<file path="config.mk">
export PLATFORM = asap7
export DESIGN_NAME = cmp_bitmap_loader
export DESIGN_NICKNAME = d
export VERILOG_FILES = /design/src/rtl/cmp_pkg.sv /design/src/rtl/cmp_word_ctr.sv /design/src/rtl/cmp_bitmap_loader.sv
export SDC_FILE = /design/constraint.sdc
export NUM_CORES = 2
export LEC_CHECK = 0
export ABC_AREA = 1
export ABC_CLOCK_PERIOD_IN_PS = 280
export BUFFER_PORTS_ARGS = -buffer_cell BUFx4_ASAP7_75t_R
export CAP_MARGIN = 5
export CORE_AREA = 1.2 1.2 53.1 53.3
export CORNER = BC
export CTS_BUF_LIST = BUFx16f_ASAP7_75t_R
export CTS_CLUSTER_DIAMETER = 50
export DETAILED_ROUTE_END_ITERATION = 10
export DIE_AREA = 0 0 54.3 54.5
export PLACE_DENSITY = 0.83
export SYNTH_ARGS = -nofsm -noshare
export SYNTH_HDL_FRONTEND = slang
export SYNTH_SLANG_ARGS = --single-unit
</file>
<file path="constraint.sdc">
# times in ps, capacitances in fF
create_clock -name clk -period 280 [get_ports clk]
set_input_delay 14 -clock clk [delete_from_list [all_inputs] [get_ports clk]]
set_output_delay 14 -clock clk [all_outputs]
set_load 0.5 [all_outputs]
</file>
<file path="src/rtl/cmp_pkg.sv">
// Shared definitions for the compare-accelerator bitmap loader: frame
// geometry, word-counter width and the loader state encoding.
package cmp_pkg;

  localparam int WORD_W   = 16;
  localparam int BITMAP_W = 1536;
  localparam int NWORDS   = BITMAP_W / WORD_W;
  localparam int CNT_W    = 7;

  typedef enum logic [1:0] {
    ST_LOAD = 2'd0,
    ST_FIRE = 2'd1,
    ST_WAIT = 2'd2
  } state_t;

endpackage

</file>
<file path="src/rtl/cmp_word_ctr.sv">
// Word position counter for the bitmap loader. Clear wins over increment;
// is_last flags the final word slot of a frame.
module cmp_word_ctr
  import cmp_pkg::*;
#(
  parameter int FRAME_WORDS = NWORDS
) (
  input  logic             clk,
  input  logic             rst_n,
  input  logic             clr,
  input  logic             inc,
  output logic [CNT_W-1:0] cnt,
  output logic             is_last
);

  logic [CNT_W-1:0] cnt_r;

  // Word index register: cleared on frame boundaries, advanced per stored word.
  always_ff @(posedge clk or negedge rst_n) begin
    if (!rst_n) begin
      cnt_r <= {CNT_W{1'b0}};
    end else if (clr) begin
      cnt_r <= {CNT_W{1'b0}};
    end else if (inc) begin
      cnt_r <= cnt_r + {{(CNT_W-1){1'b0}}, 1'b1};
    end else begin
      cnt_r <= cnt_r;
    end
  end

  assign cnt     = cnt_r;
  assign is_last = (cnt_r == CNT_W'(FRAME_WORDS - 1));

endmodule

</file>
<file path="src/rtl/cmp_bitmap_loader.sv">
// Packs a stream of bus words into one wide note bitmap, fires a single
// start pulse to the compare ALU, holds the bitmap until the ALU's done
// edge, then re-arms. Malformed frames raise a one-cycle load_err.
module cmp_bitmap_loader #(
  parameter int WORD_W   = cmp_pkg::WORD_W,
  parameter int BITMAP_W = cmp_pkg::BITMAP_W
) (
  input  logic                clk,
  input  logic                rst_n,
  input  logic                wr_valid,
  output logic                wr_ready,
  input  logic [WORD_W-1:0]   wr_data,
  input  logic                wr_last,
  input  logic                abort,
  output logic [BITMAP_W-1:0] bitmap,
  output logic                start,
  input  logic                done,
  output logic                busy,
  output logic                load_err,
  output logic [7:0]          frame_cnt
);

  import cmp_pkg::*;

  localparam int NWORDS = BITMAP_W / WORD_W;
  localparam int IDX_W  = $clog2(BITMAP_W);

  state_t                state_r;
  state_t                state_s;
  logic                  done_q_r;
  logic                  start_r;
  logic                  load_err_r;
  logic [7:0]            frame_cnt_r;
  logic [BITMAP_W-1:0]   bitmap_r;

  logic [CNT_W-1:0]      cnt_s;
  logic                  is_last_s;
  logic                  xfer_s;
  logic                  done_edge_s;
  logic                  cnt_clr_s;
  logic                  cnt_inc_s;
  logic                  wr_en_s;
  logic                  bm_clr_s;
  logic                  err_s;
  logic                  frame_inc_s;
  logic [IDX_W-1:0]      wr_base_s;

  cmp_word_ctr #(
    .FRAME_WORDS (NWORDS)
  ) u_word_ctr (
    .clk     (clk),
    .rst_n   (rst_n),
    .clr     (cnt_clr_s),
    .inc     (cnt_inc_s),
    .cnt     (cnt_s),
    .is_last (is_last_s)
  );

  // wr_ready is decoded from state and forced low while reset is asserted.
  assign wr_ready    = rst_n & (state_r == ST_LOAD);
  assign busy        = (state_r == ST_FIRE) | (state_r == ST_WAIT);
  assign xfer_s      = wr_valid & wr_ready;
  assign done_edge_s = done & ~done_q_r;
  assign wr_base_s   = IDX_W'(cnt_s) * IDX_W'(WORD_W);

  // Next-state and per-cycle control decode; abort overrides everything.
  always_comb begin
    state_s     = state_r;
    cnt_clr_s   = 1'b0;
    cnt_inc_s   = 1'b0;
    wr_en_s     = 1'b0;
    bm_clr_s    = 1'b0;
    err_s       = 1'b0;
    frame_inc_s = 1'b0;
    if (abort) begin
      state_s   = ST_LOAD;
      cnt_clr_s = 1'b1;
    end else begin
      case (state_r)
        ST_LOAD: begin
          if (xfer_s) begin
            if (is_last_s && wr_last) begin
              // Final word of a well-formed frame: store it and fire.
              wr_en_s   = 1'b1;
              cnt_clr_s = 1'b1;
              state_s   = ST_FIRE;
            end else if (is_last_s || wr_last) begin
              // last flag and word position disagree: drop the frame.
              err_s     = 1'b1;
              cnt_clr_s = 1'b1;
              bm_clr_s  = 1'b1;
              state_s   = ST_LOAD;
            end else begin
              wr_en_s   = 1'b1;
              cnt_inc_s = 1'b1;
              state_s   = ST_LOAD;
            end
          end else begin
            state_s = ST_LOAD;
          end
        end
        ST_FIRE: begin
          state_s = ST_WAIT;
        end
        ST_WAIT: begin
          // Only a fresh rising edge counts, so a done level left over
          // from the previous frame cannot complete this one.
          if (done_edge_s) begin
            frame_inc_s = 1'b1;
            cnt_clr_s   = 1'b1;
            state_s     = ST_LOAD;
          end else begin
            state_s = ST_WAIT;
          end
        end
        default: begin
          state_s   = ST_LOAD;
          cnt_clr_s = 1'b1;
        end
      endcase
    end
  end

  // State register.
  always_ff @(posedge clk or negedge rst_n) begin
    if (!rst_n) begin
      state_r <= ST_LOAD;
    end else begin
      state_r <= state_s;
    end
  end

  // Registered status outputs and the done edge-detect history.
  always_ff @(posedge clk or negedge rst_n) begin
    if (!rst_n) begin
      done_q_r    <= 1'b0;
      start_r     <= 1'b0;
      load_err_r  <= 1'b0;
      frame_cnt_r <= 8'd0;
    end else begin
      done_q_r   <= done;
      start_r    <= (state_s == ST_FIRE);
      load_err_r <= err_s;
      if (frame_inc_s) begin
        frame_cnt_r <= frame_cnt_r + 8'd1;
      end else begin
        frame_cnt_r <= frame_cnt_r;
      end
    end
  end

  // Bitmap storage: word n lands at bits [WORD_W*n +: WORD_W]; cleared only
  // on a framing error, otherwise held until overwritten by the next frame.
  always_ff @(posedge clk or negedge rst_n) begin
    if (!rst_n) begin
      bitmap_r <= {BITMAP_W{1'b0}};
    end else if (bm_clr_s) begin
      bitmap_r <= {BITMAP_W{1'b0}};
    end else if (wr_en_s) begin
      bitmap_r[wr_base_s +: WORD_W] <= wr_data;
    end else begin
      bitmap_r <= bitmap_r;
    end
  end

  assign bitmap    = bitmap_r;
  assign start     = start_r;
  assign load_err  = load_err_r;
  assign frame_cnt = frame_cnt_r;

endmodule

</file>
==> results_dict.tcl <==
set metrics [dict create \
    setup_viol 532 \
    insertion_delay_ps 81 \
    core_mm2 0.00269 \
    critPathCaptureType "flop" \
    reg2reg_slack_ps -14 \
    synth_comb_area_leader "simple AND/OR/NAND/NOR gates" \
    totalWireLength_mm 46.7 \
    dp_hpwl_mm 36.8 \
    cts_root_buf "BUFx16f" \
    avgRoutedWirePerCell_um 3.59 \
    cts_tree "done" \
    max_freq_mhz 3410 \
    synth_compound_area_share_pct 11.6 \
    ys_seq_elements 1555 \
    path_class "reg -> reg" \
    hold_path_class "in -> async" \
    synth.distinct_cells 36 \
    drv_slew 111 \
    fin_util_pct 60.1 \
    cp.required_ps 342 \
    violations "max-slew violations, negative setup slack" \
    regArea_um2 589 \
    gp_congestion 0.654 \
    power.density_mw_per_mm2 9220 \
    yosys_warnings 1 \
    clock_path_buffers 3 \
    drc 0 \
    htreeDepth 3 \
    drt_iter0_markers 2711 \
    dpl_worst_slack_ps -15.3 \
    m3_length_mm 22.4 \
    fill_cells 11900 \
    grt_max_degree 140 \
    async_flop_share_pct 100 \
    avgSynthCellArea_um2 0.144 \
    grt_pass1_vias 85600 \
    vias_per_cell 7.62 \
    vdd_ir_drop_max_mv 6.78 \
    routed-via-count 99000 \
    ios 1570 \
    synthXorXnorAreaFrac_pct 0.168 \
    ant_nets 0 \
    period_share_pct 105 \
    start_kind "flop" \
    outcome "finished with violations" \
    rsz0062_at_grt "true" \
    dieWidth_um 54.3 \
    p_total_mw 14.9 \
    cts.sinks 1555 \
    dieHeight_um 54.5 \
    overflow 0 \
    synthCells 8611 \
    finalHoldViolCount 0 \
    cts_buffers 82 \
    drive_gt1_share_pct 26.4 \
    dieArea_mm2 0.00296 \
    final_nets 12400 \
    start_util_pct 46.0 \
    max_cap_violations 0 \
    n_antenna_cell 0 \
    wl_m4_mm 9.08 \
    worst_pin_slew_ps 446 \
    synth-seq-area-share_pct 47.6 \
    synth-adder-area-share_pct 0 \
    ys_dominant_reg_cell "DFFASRHQNx1" \
    portBuffers 1569 \
    hold-worst-slack_ps 12.4 \
    synth_area_mm2 0.00124 \
    worstPathArrival_ps 356 \
    drt_first_pass_iters 7 \
    period_minus_slack_ps 294 \
    path_clk_slew_ps 17 \
    p_leak_nw 920 \
    setup_slack_ps -13.7 \
    crit_fanout 8 \
    grt_pass1_wl_mm 62.6 \
    wl_m2_mm 12.5 \
    synth-simple-area-share_pct 31.2 \
    multi_input_area_um2 546 \
    clock_skew_ps 9.32 \
    grt_usage_pct 18.1 \
    placement_rows 192 \
    slew-limit-headroom_pct -39.4 \
    synthToLayoutAreaGrowth_pct 30.6 \
]
==> through the flow <==
step	instances	setup TNS [ps]	cell area, um2
finish	13000	-1728	1620
global placement	12600	-700	1530
detailed placement	12600	-1429	1530
global route	13000	-5540	1620
CTS	12900	-79.0	1580
floorplan	10200	-12109	1310
==> synthesized netlist by cell type, drive strengths merged (101+ instances only) <==
cell type	number	area share, %
AND3	131	0.93
OAI22	156	1.8
OAI21	626	5.9
AOI21	171	1.6
BUF	529	3.4
AO21	111	0.78
DFFASRHQN	1555	48
NAND2	1753	13
AND2	101	0.71
NOR2	668	4.9
NAND3	795	10
INV	1708	6.1
==> placed cells by master, fill, tap and decap left out, drive strengths merged <==
| master | instances |
|---|---|
| AND2 | 101 |
| AND3 | 131 |
| AND4 | 71 |
| AND5 | 10 |
| AO21 | 111 |
| AOI21 | 171 |
| AOI211 | 57 |
| AOI22 | 21 |
| BUF | 2710 |
| CKINVDC | 12 |
| DFFASRHQN | 1555 |
| INV | 1764 |
| NAND2 | 1754 |
| NAND3 | 795 |
| NOR2 | 669 |
| NOR3 | 69 |
| OA21 | 51 |
| OAI21 | 626 |
| OAI22 | 156 |
| OR2 | 6 |
| OR3 | 2 |
| OR4 | 3 |
| OR5 | 3 |
| TIEHI | 1555 |
| XOR2 | 13 |
==> worst max-delay path, cell delays in order, from the launching register on <==
cell,delay (ps)
DFFASRHQNx1,55
NAND2x2,21
BUFx6f,16
NOR2x2,9
NAND2x1,11
NOR2x1,18
NOR2x2,17
NAND2x2,12
BUFx6f,17
NOR2x2,14
BUFx6f,16
BUFx12f,21
NAND3x1,10
NAND2x1,13
==> worst paths after layout <==
kind                                    from           end  depth (start not counted)
setup / recovery           u_word_ctr.cnt[3]   bitmap[984]                         13
hold / removal                         rst_n   bitmap[579]                          5
setup reg to reg           u_word_ctr.cnt[3]   bitmap[984]                         13
hold reg to reg                 bitmap[1130]  bitmap[1130]                          1
max in group asynchronous              rst_n   bitmap[890]                          7
min in group clk                  wr_data[0]  bitmap[1104]                          6
==> final cells by class <==
cell class	count	area share, %
inverters	1708	4.67
tie cells	1555	4.21
multi-input cells	4820	33.8
clock buffers	84	1.67
clock inverters	67	0.521
flip-flops and latches	1555	36.5
repair inverters	1	0.00451
well taps	578	1.04
repair buffers	2626	17.6
==> power by group <==
| part | internal (mW) | total (mW) | switching (mW) |
|---|---|---|---|
| logic | 1.27 | 3.38 | 2.11 |
| clock network | 2.91 | 6.20 | 3.29 |
| registers | 5.10 | 5.31 | 0.208 |
| total | 9.29 | 14.9 | 5.61 |
==> routing by layer <==
metal,share of wire [%],track usage (%),vias up
M1,-,-,32200
M2,27,37.1,54400
M3,48,36.1,10900
M4,19,9.93,1574
M5,5.5,5.90,47
M6,0.20,0.241,10
M7,0.071,0.0670,-
==> what timing repair did <==
item / 4_1_cts / 5_1_grt
setup buffers: 47 / 104
setup endpoints to repair: 780 / 1321
hold buffers: 75 / 0
endpoints found under the hold margin: 799 / 0
cloned: 10 / 35
pin swaps: 36 / 128
resized for setup: 105 / 386
==> registers in the layout, indices dropped and copies added, names as in the netlist <==
name,cells
load_err,1
done_q_r,1
u_word_ctr.cnt,7
state_r,2
frame_cnt,8
bitmap,1536
==> logic make-up (layout without fill, tap and decap cells) <==
| group | Yosys count | after routing |
|---|---|---|
| simple gates | 3612 | 3614 |
| buf+inv | 2237 | 4486 |
| flops | 1555 | 1555 |
| compound gates | 1193 | 1193 |
| xor+xnor | 13 | 13 |
| other cells | 1 | 1555 |
Power figures use the tool's default switching activity.
